**config.mk**
```make
export PLATFORM = ihp-sg13g2
export DESIGN_NAME = alu_arbiter
export DESIGN_NICKNAME = d
export VERILOG_FILES = /design/src/rtl/alu_pkg.sv /design/src/rtl/alu.sv /design/src/rtl/alu_arbiter.sv
export SDC_FILE = /design/constraint.sdc
export NUM_CORES = 1
export LEC_CHECK = 0
export BUFFER_PORTS_ARGS = -buffer_cell sg13g2_buf_4
export CORE_MARGIN = 18
export CORE_UTILIZATION = 48
export DETAILED_ROUTE_END_ITERATION = 12
export PLACE_DENSITY = 0.76
export SLEW_MARGIN = 40
export SYNTH_ARGS = -nofsm -noshare
export SYNTH_HDL_FRONTEND = slang
export SYNTH_SLANG_ARGS = --single-unit
```
**constraint.sdc**
```tcl
create_clock -name clk -period 3.69 [get_ports clk]
set_input_delay 0.1845 -clock clk [delete_from_list [all_inputs] [get_ports clk]]
set_output_delay 0.1845 -clock clk [all_outputs]
set_load 0.1 [all_outputs]
```
**src/rtl/alu_pkg.sv**
```systemverilog
// Shared definitions for the ALU and the two-requester ALU arbiter:
// ALU control codes and the arbiter FSM state encoding.
package alu_pkg;

    localparam logic [3:0] ALU_AND = 4'b0000;
    localparam logic [3:0] ALU_OR  = 4'b0001;
    localparam logic [3:0] ALU_ADD = 4'b0010;
    localparam logic [3:0] ALU_SUB = 4'b0110;
    localparam logic [3:0] ALU_SLT = 4'b0111;

    typedef enum logic [1:0] {
        IDLE = 2'd0,
        EXEC = 2'd1,
        RESP = 2'd2
    } arb_state_e;

endpackage

```
**src/rtl/alu.sv**
```systemverilog
// Combinational 32-bit ALU. Unknown control codes produce y=0, which also
// sets zero=1.
module alu
    import alu_pkg::*;
(
    input  logic [31:0] a_i,
    input  logic [31:0] b_i,
    input  logic [3:0]  ctrl_i,
    output logic [31:0] y_o,
    output logic        zero_o
);

    always_comb begin
        y_o = '0;
        case (ctrl_i)
            ALU_AND: y_o = a_i & b_i;
            ALU_OR:  y_o = a_i | b_i;
            ALU_ADD: y_o = a_i + b_i;
            ALU_SUB: y_o = a_i - b_i;
            ALU_SLT: y_o = {31'b0, ($signed(a_i) < $signed(b_i))};
            default: y_o = '0;
        endcase
        zero_o = (y_o == '0);
    end

endmodule

```
**src/rtl/alu_arbiter.sv**
```systemverilog
// Two requesters share one ALU through an IDLE -> EXEC -> RESP handshake FSM,
// with round-robin or fixed-priority arbitration chosen by RR_EN.
module alu_arbiter
    import alu_pkg::*;
#(
    parameter int RR_EN = 1
) (
    input  logic        clk,
    input  logic        rst,

    input  logic        req0_valid,
    output logic        req0_ready,
    input  logic [31:0] req0_a,
    input  logic [31:0] req0_b,
    input  logic [3:0]  req0_ctrl,

    input  logic        req1_valid,
    output logic        req1_ready,
    input  logic [31:0] req1_a,
    input  logic [31:0] req1_b,
    input  logic [3:0]  req1_ctrl,

    output logic        rsp0_valid,
    input  logic        rsp0_ready,
    output logic [31:0] rsp0_y,
    output logic        rsp0_zero,

    output logic        rsp1_valid,
    input  logic        rsp1_ready,
    output logic [31:0] rsp1_y,
    output logic        rsp1_zero,

    output logic        busy
);

    arb_state_e  state_q, state_d;
    logic        grant_q, grant_d;
    logic        lastGrant_q, lastGrant_d;
    logic [31:0] operandA_q, operandA_d;
    logic [31:0] operandB_q, operandB_d;
    logic [3:0]  ctrl_q, ctrl_d;
    logic [31:0] rsp0Y_q, rsp0Y_d;
    logic        rsp0Zero_q, rsp0Zero_d;
    logic [31:0] rsp1Y_q, rsp1Y_d;
    logic        rsp1Zero_q, rsp1Zero_d;

    logic        pick;
    logic        anyValid;
    logic        grantReady;
    logic [31:0] aluY;
    logic        aluZero;

    alu u_alu (
        .a_i    (operandA_q),
        .b_i    (operandB_q),
        .ctrl_i (ctrl_q),
        .y_o    (aluY),
        .zero_o (aluZero)
    );

    // A tie goes to whoever was not served last in round-robin mode;
    // otherwise requester 0 wins whenever it is valid.
    assign anyValid   = req0_valid | req1_valid;
    assign pick       = ((RR_EN != 0) && req0_valid && req1_valid) ? ~lastGrant_q : ~req0_valid;
    assign grantReady = grant_q ? rsp1_ready : rsp0_ready;

    always_comb begin
        state_d     = state_q;
        grant_d     = grant_q;
        lastGrant_d = lastGrant_q;
        operandA_d  = operandA_q;
        operandB_d  = operandB_q;
        ctrl_d      = ctrl_q;
        rsp0Y_d     = rsp0Y_q;
        rsp0Zero_d  = rsp0Zero_q;
        rsp1Y_d     = rsp1Y_q;
        rsp1Zero_d  = rsp1Zero_q;
        req0_ready  = 1'b0;
        req1_ready  = 1'b0;

        case (state_q)
            IDLE: begin
                if (!rst && anyValid) begin
                    req0_ready  = ~pick;
                    req1_ready  = pick;
                    grant_d     = pick;
                    lastGrant_d = pick;
                    operandA_d  = pick ? req1_a : req0_a;
                    operandB_d  = pick ? req1_b : req0_b;
                    ctrl_d      = pick ? req1_ctrl : req0_ctrl;
                    state_d     = EXEC;
                end
            end
            EXEC: begin
                if (grant_q) begin
                    rsp1Y_d    = aluY;
                    rsp1Zero_d = aluZero;
                end else begin
                    rsp0Y_d    = aluY;
                    rsp0Zero_d = aluZero;
                end
                state_d = RESP;
            end
            RESP: begin
                if (grantReady) begin
                    state_d = IDLE;
                end
            end
            default: state_d = IDLE;
        endcase
    end

    always_ff @(posedge clk) begin
        if (rst) begin
            state_q     <= IDLE;
            grant_q     <= 1'b0;
            lastGrant_q <= 1'b1;
            operandA_q  <= '0;
            operandB_q  <= '0;
            ctrl_q      <= '0;
            rsp0Y_q     <= '0;
            rsp0Zero_q  <= 1'b1;
            rsp1Y_q     <= '0;
            rsp1Zero_q  <= 1'b1;
        end else begin
            state_q     <= state_d;
            grant_q     <= grant_d;
            lastGrant_q <= lastGrant_d;
            operandA_q  <= operandA_d;
            operandB_q  <= operandB_d;
            ctrl_q      <= ctrl_d;
            rsp0Y_q     <= rsp0Y_d;
            rsp0Zero_q  <= rsp0Zero_d;
            rsp1Y_q     <= rsp1Y_d;
            rsp1Zero_q  <= rsp1Zero_d;
        end
    end

    assign rsp0_valid = (state_q == RESP) && !grant_q;
    assign rsp1_valid = (state_q == RESP) &&  grant_q;
    assign rsp0_y     = rsp0Y_q;
    assign rsp0_zero  = rsp0Zero_q;
    assign rsp1_y     = rsp1Y_q;
    assign rsp1_zero  = rsp1Zero_q;
    assign busy       = (state_q != IDLE);

endmodule

```
==> results of run 1 <==
[power breakdown]
group	switching, W	internal (W)	total (W)
registers	0.0000812	0.00217	0.00225
logic	0.000834	0.000503	0.00134
clock network	0.000590	0.00129	0.00189
[per-layer routing]
layer,global-route usage,share of wire,vias up
Metal2,0.2869,0.49,5628
Metal5,0.001173,0.0055,-
Metal3,0.1907,0.45,508
Metal1,-,-,6306
Metal4,0.003793,0.059,18
[final cells by class]
cell class	instances	area (um2)	area share
clock buffers	49	1504	0.05757
clock inverters	10	54.43	0.002083
inverters	55	299.4	0.01146
multi-input cells	1276	12380	0.4739
flip-flops and latches	138	6760	0.2587
tie cells	138	1002	0.03833
repair buffers	354	4128	0.1580
[logic make-up after synthesis]
logic type      Yosys count
simple gates            820
compound gates          326
xor+xnor                 49
buf+inv                 218
flops                   138
other cells               1
mux                      81
[per-stage QoR]
stage | std cells | util | area, um2 | power, W
after global routing | 2020 | 0.6159 | 26130 | 0.005689
after CTS | 2019 | 0.6155 | 26110 | 0.005458
after detailed placement | 1959 | 0.5784 | 24540 | 0.003568
final | 2020 | 0.6159 | 26130 | 0.005469
after global placement | 1959 | 0.5784 | 24540 | 0.003545
after floorplan | 1770 | - | 21860 | 0.003205
[synthesized netlist by cell type, types with 13 or more instances]
master | n | area share
or2_1 | 24 | 0.010
nor2_1 | 337 | 0.12
nor3_1 | 132 | 0.057
buf_4 | 13 | 0.0090
dfrbpq_1 | 138 | 0.32
a221oi_1 | 37 | 0.026
a22oi_1 | 33 | 0.017
xor2_1 | 20 | 0.014
buf_1 | 120 | 0.042
nand2b_1 | 40 | 0.017
inv_1 | 55 | 0.014
mux2_1 | 81 | 0.070
a21oi_1 | 100 | 0.043
nand4_1 | 33 | 0.017
nor2b_1 | 36 | 0.016
and2_1 | 29 | 0.013
buf_2 | 24 | 0.010
xnor2_1 | 29 | 0.020
a21o_1 | 19 | 0.012
o21ai_1 | 134 | 0.058
nand2_1 | 105 | 0.037
nand3_1 | 31 | 0.013
[worst max-delay path by stage]
stage,from,end,slack (ns),depth (start not counted)
global route,operandB_q[5]$_SDFFE_PP0P_,rsp0_zero$_SDFFE_PP1P_,0.55,14
CTS,operandB_q[5]$_SDFFE_PP0P_,rsp1_zero$_SDFFE_PP1P_,0.83,14
global placement,operandA_q[6]$_SDFFE_PP0P_,rsp1_zero$_SDFFE_PP1P_,0.90,14
finish,operandB_q[5]$_SDFFE_PP0P_,rsp1_zero$_SDFFE_PP1P_,0.77,14
detailed placement,operandB_q[5]$_SDFFE_PP0P_,rsp1_zero$_SDFFE_PP1P_,0.85,14
floorplan,operandA_q[2]$_SDFFE_PP0P_,rsp0_zero$_SDFFE_PP1P_,1.40,18
[sequential cells by signal, indices dropped and copies added (netlist names)]
| register | flops |
|---|---|
| operandB_q | 32 |
| rsp1_y | 32 |
| rsp0_zero | 1 |
| rsp1_zero | 1 |
| ctrl_q | 4 |
| operandA_q | 32 |
| rsp0_y | 32 |
| lastGrant_q | 1 |
| state_q | 2 |
| grant_q | 1 |
[worst reg2reg max path: stages (launching register included)]
cell	delay (ns)
dfrbpq_1	0.20
buf_1	0.15
nor2_1	0.10
o21ai_1	0.15
a21oi_1	0.17
o21ai_1	0.30
nand4_1	0.34
xnor2_1	0.17
a221oi_1	0.25
nand4_1	0.15
nor4_1	0.23
nand4_1	0.21
nor2_1	0.11
nand4_1	0.16
o21ai_1	0.11
[timing repair]
action                    CTS  global route
gates resized for setup     0             0
hold buffers                1             1
hold endpoints to repair    1             1
==> run_results.csv, run 1 <==
group,metric,value,unit
timing,setup_tns,0,ns
pwr,p_leak,1169,nW
synth,seq_area_frac_synth,0.3240,
timing,slew_violations,0,
critical_path,crit_path_start_kind,"flip-flop",
synth,synth_compound_area_frac,0.1583,
timing,slew_headroom,0.8364,
pwr,vdd_ir_drop_max,7.059,mV
final_layout,final_cell_mix,"nor2_1 (337), buf_4 (212), buf_1 (139)",
clocking,clkTransAtPathRegs,0.03,ns
route,vias_per_cell,6.168,
clocking,root_buffer,"buf_8",
critical_path,required,3.94,ns
grt,grt_max_degree,17,
floorplan,die_h,244.5,um
synth,yosys.area_share.simple,0.3305,
clocking,cts_max_level,5,
critical_path,r2r_slack,0.77,ns
final_layout,drive_gt1_frac,0.1327,
hold_path,hold_depth,4,
final_layout,fillers,2342,
pwr,power.density,209.3,nW/um2
route,wl_per_cell,26.91,um
route,postRouteAntennaNets,0,
floorplan,die_x,244.5,um
synth,synth_comb_area_leader,"simple AND/OR/NAND/NOR gates",
floorplan,fp-row-count,54,
critical_path,arrival,3.17,ns
grt,antenna_found_initial,0,
critical_path,cp-end-kind,"flip-flop",
placed_design,io_buffers,212,
critical_path,reg2reg_from,"operandB_q[5]$_SDFFE_PP0P_",
timing,tightest_slew,0.4101,ns
synth,synth_xor_area_frac,0.03409,
route,vias,12460,
status,run_status,"complete, but fails checks",
placed_design,dp_hpwl,43440,um
timing,whs,0.08160,ns
floorplan,num_tap_cells,0,
synth,synth-seq-cells,138,
critical_path,path_max_fanout,7,
timing,fmax,342.8,MHz
hold_path,hold_end,"operandA_q[11]$_SDFFE_PP0P_",
route,drc,0,
clocking,clockBufferDepth,3,
critical_path,path_delay_family,"simple AND/OR/NAND/NOR gates",
final_layout,nets,2154,
timing,rsz0062_at_grt,"false",
critical_path,worstSetupPathType,"flip-flop to flip-flop",
synth,synth_cell_type_count,34,
synth,syn_inst,1633,
timing,fin_skew,0.03421,ns
timing,finalHoldViolations,0,
grt,grtUsageTotal,0.1182,
floorplan,fp.coreArea,42420,um2
critical_path,cp.buffers_inverters,1,
synth,synth_ff_type,"dfrbpq_1",
timing,finalCritPeriodShare,0.7906,
status,violations,"fanout limit",
route,drt-total-wl,54370,um
clocking,postCtsSetupBuffers,0,
route,wl_metal3,24210,um
critical_path,crit_chain,"buf_1 -> nor2_1 -> o21ai_1 -> a21oi_1 -> o21ai_1 -> nand4_1 -> xnor2_1 -> a221oi_1 -> nand4_1 -> nor4_1 -> nand4_1 -> nor2_1 -> nand4_1 -> o21ai_1",
grt,gr-total-overflow,0,
final_layout,final_common_cell,"nor2_1",
placed_design,dp_slack,0.8472,ns
route,drt_iter0_drc,826,
clocking,insertion_delay,0.39,ns
route,wl_metal4,3194,um
placed_design,gp_congestion,0.5430,
critical_path,r2r-end,"rsp1_zero$_SDFFE_PP1P_",
critical_path,reg2reg_depth,14,
clocking,clock-sinks,138,
synth,ys_warn_count,1,
clocking,cts_buffers,49,
critical_path,cp_common_cell,"nand4_1",
timing,period_minus_slack,2.917,ns
route,metal2_length,26670,um
clocking,cts_tree,"built",
grt,grt_pass1_vias,12410,
synth,synth_area_per_cell,12.78,um2
grt,grt_pass1_wl,82960,um
synth,syn_area,20870,um2
final_layout,area_growth,25.22,%
run,maxCapViolCount,0,
critical_path,slowest_delay,0.34,ns
hold_path,hold_class,"primary input to flip-flop",
final_layout,antenna_cells,0,
floorplan,initial_core_util,0.4919,
floorplan,pin_count,213,
timing,setup_viol,0,
route,firstDrtPassIters,5,
synth,synthMuxAreaShare,0.07043,
floorplan,die_area,59780,um2
critical_path,cp_slowest_cell,"nand4_1",
hold_path,min-delay-start,"req1_a[11]",
timing,layout_setup_ws,0.7729,ns
timing,drv_fanout,1,
No activity file was read; power rests on OpenSTA's default activity.
==> run 2: changes to the inputs <==
--- a/config.mk
+++ b/config.mk
@@ -9,7 +9,7 @@
 export CORE_MARGIN = 18
 export CORE_UTILIZATION = 48
 export DETAILED_ROUTE_END_ITERATION = 12
-export PLACE_DENSITY = 0.76
+export PLACE_DENSITY = 0.78
 export SLEW_MARGIN = 40
 export SYNTH_ARGS = -nofsm -noshare
 export SYNTH_HDL_FRONTEND = slang
==> constraint.sdc (replaced) <==
create_clock -name clk -period 2.54 [get_ports clk]
set_input_delay 0.127 -clock clk [delete_from_list [all_inputs] [get_ports clk]]
set_output_delay 0.127 -clock clk [all_outputs]
set_load 0.1 [all_outputs]
==> run 2 against run 1 <==
Against the previous run:
- the flow finishes with violations (fanout limit, setup timing)
- non-clock buffer count is 152 higher
- clock skew is 0.027 ns lower
- flip-flop and latch count stayed put
- sequential share of layout area is 1.2 points lower
==> run_results.csv, run 2 (synthesis gave the netlist of run 1 again) <==
group,metric,value,unit
route,drt_iter0_drc,863,
grt,grt_pass1_wl,84350,um
route,wl_per_cell,25.60,um
pwr,power.density,296.0,nW/um2
status,violations,"fanout limit, setup timing",
hold_path,min-delay-start,"req1_b[8]",
floorplan,initial_core_util,0.4919,
critical_path,worstSetupPathType,"flip-flop to flip-flop",
clocking,cts_buffers,49,
floorplan,fp.coreArea,42420,um2
route,drt-total-wl,55600,um
critical_path,arrival,2.83,ns
timing,fin_skew,0.007504,ns
route,drc,0,
timing,rsz0062_at_grt,"true",
timing,slew_headroom,0.7376,
timing,finalHoldViolations,0,
critical_path,cp.buffers_inverters,2,
hold_path,hold_class,"primary input to flip-flop",
critical_path,path_max_fanout,7,
pwr,vdd_ir_drop_max,7.202,mV
timing,fmax,385.9,MHz
grt,grt_pass1_vias,12680,
clocking,cts_tree,"built",
final_layout,area_growth,31.95,%
timing,layout_setup_ws,-0.05145,ns
route,wl_metal4,3891,um
critical_path,r2r-end,"rsp0_zero$_SDFFE_PP1P_",
timing,tightest_slew,0.6579,ns
pwr,p_total,0.008150,W
pwr,p_leak,1114,nW
critical_path,cp_common_cell,"nand4_1",
route,postRouteAntennaNets,0,
critical_path,reg2reg_from,"operandB_q[2]$_SDFFE_PP0P_",
floorplan,die_h,244.5,um
placed_design,gp_congestion,0.5552,
critical_path,crit_path_start_kind,"flip-flop",
critical_path,startpoint,"operandB_q[2]$_SDFFE_PP0P_",
final_layout,antenna_cells,0,
placed_design,place_area,25220,um2
grt,antenna_found_initial,0,
critical_path,cp-end-kind,"flip-flop",
clocking,cts_max_level,5,
critical_path,crit_chain,"or2_1 -> nand4_1 -> a21o_2 -> buf_4 -> nand2_2 -> nand4_1 -> xnor2_1 -> a221oi_1 -> buf_1 -> nand4_1 -> nor4_2 -> nand4_1 -> nor2_2 -> nand4_1 -> o21ai_1",
floorplan,die_x,244.5,um
timing,finalCritPeriodShare,1.020,
floorplan,fp-row-count,54,
critical_path,slowest_delay,0.24,ns
critical_path,r2r_slack,-0.05,ns
floorplan,pin_count,213,
clocking,root_buffer,"buf_8",
route,firstDrtPassIters,5,
route,vias_per_cell,6.058,
route,wl_metal3,24250,um
placed_design,dp.cells,2046,
hold_path,hold_depth,4,
final_layout,final_cell_mix,"nor2_1 (331), buf_1 (253), buf_4 (217)",
floorplan,num_tap_cells,0,
clocking,insertion_delay,0.37,ns
timing,slew_violations,0,
status,run_status,"complete, but fails checks",
placed_design,io_buffers,212,
route,metal2_length,27360,um
clocking,clock-sinks,138,
clocking,clockBufferDepth,3,
critical_path,path_delay_family,"simple AND/OR/NAND/NOR gates",
final_layout,drive_gt1_frac,0.1611,
final_layout,final_core_util,0.6490,
timing,setup_tns,-0.08964,ns
clocking,clkTransAtPathRegs,0.03,ns
final_layout,final_common_cell,"nor2_1",
final_layout,final_cell_area,27540,um2
floorplan,die_area,59780,um2
timing,drv_fanout,1,
timing,setup_viol,2,
run,maxCapViolCount,0,
grt,gr-total-overflow,0,
grt,grtUsageTotal,0.1192,
timing,period_minus_slack,2.591,ns
hold_path,hold_end,"operandB_q[8]$_SDFFE_PP0P_",
critical_path,cp_slowest_cell,"a221oi_1",
final_layout,nets,2306,
placed_design,dp_hpwl,44110,um
route,route.top_layer_used,"Metal5",
critical_path,reg2reg_depth,15,
route,vias,13160,
final_layout,fin_cells,2172,
grt,grt_max_degree,17,
critical_path,required,2.78,ns
[run 2: worst max path at each step]
stage                                   endpoint  slack [ns]  depth (start not counted)
after floorplan           rsp0_zero$_SDFFE_PP1P_        0.25                         18
after global placement    rsp1_zero$_SDFFE_PP1P_        -0.1                         13
after detailed placement  rsp0_zero$_SDFFE_PP1P_       -0.10                         14
after CTS                 rsp0_zero$_SDFFE_PP1P_      0.0009                         13
after global routing      rsp0_zero$_SDFFE_PP1P_       -0.21                         15
final                     rsp0_zero$_SDFFE_PP1P_       -0.05                         15
[run 2: worst reg2reg max path, stage by stage, from the launching register on]
cell,delay (ns)
dfrbpq_2,0.21
or2_1,0.12
nand4_1,0.16
a21o_2,0.19
buf_4,0.10
nand2_2,0.04
nand4_1,0.16
xnor2_1,0.14
a221oi_1,0.24
buf_1,0.13
nand4_1,0.16
nor4_2,0.18
nand4_1,0.23
nor2_2,0.12
nand4_1,0.16
o21ai_1,0.12
[run 2: layout make-up]
class	instances	area, um2
timing repair buffer	506	5356
sequential	138	6782
clock buffer	49	1504
inverter	55	301.2
clock inverter	10	54.43
fill	2202	14890
multi-input combinational	1276	12540
tie	138	1002
[run 2: where the power goes]
part	switching (W)	total, W	internal (W)
Clock	0.000843	0.00272	0.00188
Combinational	0.00129	0.00216	0.000867
Sequential	0.000119	0.00327	0.00315
[run 2: repair_timing]
item	4_1_cts	5_1_grt
gates cloned	0	0
setup endpoints to repair	2	12
gates resized for setup	5	52
setup buffers	27	44
hold buffers	2	0
endpoints found under the hold margin	2	0
pin swaps	13	45
[run 2: per-stage QoR]
step	hold WS, ns	setup WS, ns
after detailed placement	0.2995	-0.1024
final	0.04283	-0.05145
after CTS	0.007376	0.0008700
after floorplan	0.3053	0.2466
after global placement	0.2942	-0.09859
after global routing	0.01385	-0.2055
[run 2: routing by layer]
layer / global-route usage / vias to the layer above
Metal3: 0.1860 / 606
Metal2: 0.2937 / 5912
Metal5: 0 / -
Metal4: 0.008826 / 14
Metal1: - / 6625
==> run 3: changes to the inputs <==
--- a/config.mk
+++ b/config.mk
@@ -7,9 +7,10 @@
 export LEC_CHECK = 0
 export BUFFER_PORTS_ARGS = -buffer_cell sg13g2_buf_4
 export CORE_MARGIN = 18
-export CORE_UTILIZATION = 48
+export CORE_UTILIZATION = 53
 export DETAILED_ROUTE_END_ITERATION = 12
-export PLACE_DENSITY = 0.78
+export GPL_ROUTABILITY_DRIVEN = 0
+export PLACE_DENSITY = 0.85
 export SLEW_MARGIN = 40
 export SYNTH_ARGS = -nofsm -noshare
 export SYNTH_HDL_FRONTEND = slang
==> run 3 against run 2 <==
Against the previous run:
- the flow finishes with violations (fanout limit)
- hold slack improved by 0.0041 ns
- register-to-register slack better by 0.07 ns
- critical path depth stayed put
- clock power hardly changed
- cell count shrank 2.3%
- global-route usage grew 0.75 points
- die area down 8.1%
- critical endpoint is now rsp0_y[27]$_SDFFE_PP0P_
- largest cell class unchanged
==> run_results.csv, run 3 (synthesis gave the netlist of run 1 again) <==
group,metric,value,unit
final_layout,nets,2255,
pwr,p_int,0.005861,W
run,maxCapViolCount,0,
final_layout,final_common_cell,"nor2_1",
critical_path,cp-end-kind,"flip-flop",
critical_path,cp.depth,15,
placed_design,io_buffers,212,
pwr,p_comb_frac,0.259,
route,drc,0,
floorplan,num_tap_cells,0,
route,firstDrtPassIters,5,
timing,finalHoldViolations,0,
clocking,cts_buffers,49,
critical_path,r2r_slack,0.02,ns
critical_path,startpoint,"operandA_q[2]$_SDFFE_PP0P_",
placed_design,dp_hpwl,43070,um
hold_path,hold_class,"primary input to flip-flop",
grt,gr-total-overflow,0,
timing,slew_headroom,0.7100,
critical_path,cp.buffers_inverters,3,
critical_path,worstSetupEndpoint,"rsp0_y[27]$_SDFFE_PP0P_",
placed_design,dp.cells,2008,
pwr,power.density,297.3,nW/um2
route,metal2_length,26760,um
clocking,clkTransAtPathRegs,0.03,ns
grt,grt_pass1_wl,82840,um
route,drt_iter0_drc,1096,
clocking,insertion_delay,0.38,ns
clocking,cts_tree,"built",
floorplan,initial_core_util,0.5368,
pwr,p_sw,0.002239,W
timing,setup_viol,0,
timing,rsz0062_at_grt,"true",
grt,grt_max_degree,17,
critical_path,worstSetupPathType,"flip-flop to flip-flop",
critical_path,arrival,2.76,ns
critical_path,required,2.78,ns
route,wl_metal4,4865,um
route,drt-total-wl,55450,um
grt,grtUsageTotal,0.1268,
pwr,p_leak,931.2,nW
placed_design,dp_slack,-0.005752,ns
timing,drv_fanout,1,
floorplan,pin_count,213,
floorplan,fp-row-count,52,
clocking,clockBufferDepth,3,
route,route.top_layer_used,"Metal5",
status,run_status,"complete, but fails checks",
critical_path,crit_chain,"or2_1 -> a221oi_1 -> a21o_2 -> nand3_1 -> and4_2 -> a221oi_1 -> a22oi_1 -> buf_1 -> nor3_1 -> a21oi_2 -> mux2_1 -> a221oi_1 -> buf_2 -> buf_1 -> a21oi_1",
critical_path,cp_slowest_cell,"a221oi_1",
route,wl_per_cell,26.14,um
timing,tightest_slew,0.7272,ns
timing,slew_violations,0,
route,wl_metal3,23770,um
critical_path,reg2reg_from,"operandA_q[2]$_SDFFE_PP0P_",
route,vias_per_cell,6.268,
timing,fmax,397.1,MHz
final_layout,antenna_cells,0,
clocking,root_buffer,"buf_8",
grt,antenna_found_initial,0,
pwr,p_seq_frac,0.404,
pwr,switching_share,0.2764,
grt,grt_pass1_vias,12520,
clocking,cts_max_level,5,
route,postRouteAntennaNets,0,
critical_path,slowest_delay,0.25,ns
pwr,p_total,0.008101,W
final_layout,final_core_util,0.7010,
critical_path,r2r-end,"rsp0_y[27]$_SDFFE_PP0P_",
timing,fin_skew,0.02024,ns
final_layout,final_cell_mix,"nor2_1 (329), buf_4 (214), buf_1 (195)",
status,violations,"fanout limit",
floorplan,die_h,234.4,um
final_layout,fin_cells,2121,
critical_path,crit_path_start_kind,"flip-flop",
pwr,clockPowerShare,0.337,
critical_path,reg2reg_depth,15,
final_layout,drive_gt1_frac,0.1735,
timing,finalCritPeriodShare,0.9913,
final_layout,area_growth,30.58,%
floorplan,fp.coreArea,38870,um2
clocking,clock-sinks,138,
critical_path,path_delay_family,"compound AO/OA/AOI/OAI gates",
pwr,vdd_ir_drop_max,9.307,mV
floorplan,die_x,234.4,um
critical_path,cp_common_cell,"a221oi_1",
timing,period_minus_slack,2.518,ns
critical_path,path_max_fanout,7,
timing,layout_setup_ws,0.02201,ns
floorplan,die_area,54960,um2
route,vias,13290,
run 3: cell count changes in the layout (fill, tap and decap cells not counted), moves of 3 or more:
cell,before,now
nand2b_1,39,34
nand2_2,7,3
buf_2,32,39
dfrbpq_1,126,119
nand2_1,100,104
buf_4,217,214
nand2b_2,1,6
buf_1,253,195
dfrbpq_2,12,19
run 3: routing by layer:
layer   global-route usage  vias to the layer above
Metal5                   0                        -
Metal4            0.008657                       19
Metal3              0.1962                      764
Metal2              0.3156                     5991
Metal1                   -                     6520
run 3: worst min path at each step:
stage | depth (start not counted) | slack [ns] | end | startpoint
finish | 4 | 0.05 | operandA_q[9]$_SDFFE_PP0P_ | req1_a[9]
global route | 4 | 0.0005 | operandA_q[25]$_SDFFE_PP0P_ | req0_a[25]
CTS | 4 | 0.01 | operandB_q[26]$_SDFFE_PP0P_ | req0_b[26]
detailed placement | 2 | 0.30 | rsp1_y[4]$_SDFFE_PP0P_ | rsp1_y[4]$_SDFFE_PP0P_
global placement | 2 | 0.30 | rsp1_y[6]$_SDFFE_PP0P_ | rsp1_y[6]$_SDFFE_PP0P_
floorplan | 3 | 0.31 | state_q[1]$_SDFFE_PP0P_ | rsp0_ready
run 3: power by group through the flow:
stage / Combinational (W) / Clock, W / Sequential [W]
after floorplan: 0.00127 / 0 / 0.00338
after global placement: 0.00189 / 0 / 0.00328
after detailed placement: 0.00193 / 0 / 0.00328
after CTS: 0.00195 / 0.00274 / 0.00326
after global routing: 0.00225 / 0.00284 / 0.00329
final: 0.00210 / 0.00273 / 0.00327
run 3: repair_timing:
item	CTS	global route
endpoints found under the hold margin	3	1
hold buffers	2	2
pin swaps	1	54
resized for setup	1	76
setup endpoints to repair	2	9
setup buffers	0	51
run 3: area by class of cell:
class / instances / area, um2
clock buffers: 49 / 1504
clock inverters: 10 / 54.43
fillers: 1831 / 11620
inverters: 55 / 299.4
multi-input cells: 1276 / 12580
flip-flops and latches: 138 / 6795
tie cells: 138 / 1002
repair buffers: 455 / 5011
run 3: per-stage QoR:
stage                     hold slack [ns]  setup TNS [ns]  cell area [um2]
after floorplan                    0.3053               0            21860
after global placement             0.2951               0            24950
after global routing            0.0005469         -0.3361            27250
after CTS                         0.01129               0            26550
final                             0.04694               0            27250
after detailed placement           0.3021       -0.005752            24950
run 3: worst register-to-register path, stage delays in order, from the launching register on:
cell      delay (ns)
dfrbpq_2        0.22
or2_1           0.14
a221oi_1        0.18
a21o_2          0.19
nand3_1         0.16
and4_2          0.18
a221oi_1        0.25
a22oi_1         0.21
buf_1           0.11
nor3_1          0.12
a21oi_2         0.07
mux2_1          0.14
a221oi_1        0.14
buf_2           0.12
buf_1           0.09
a21oi_1         0.07
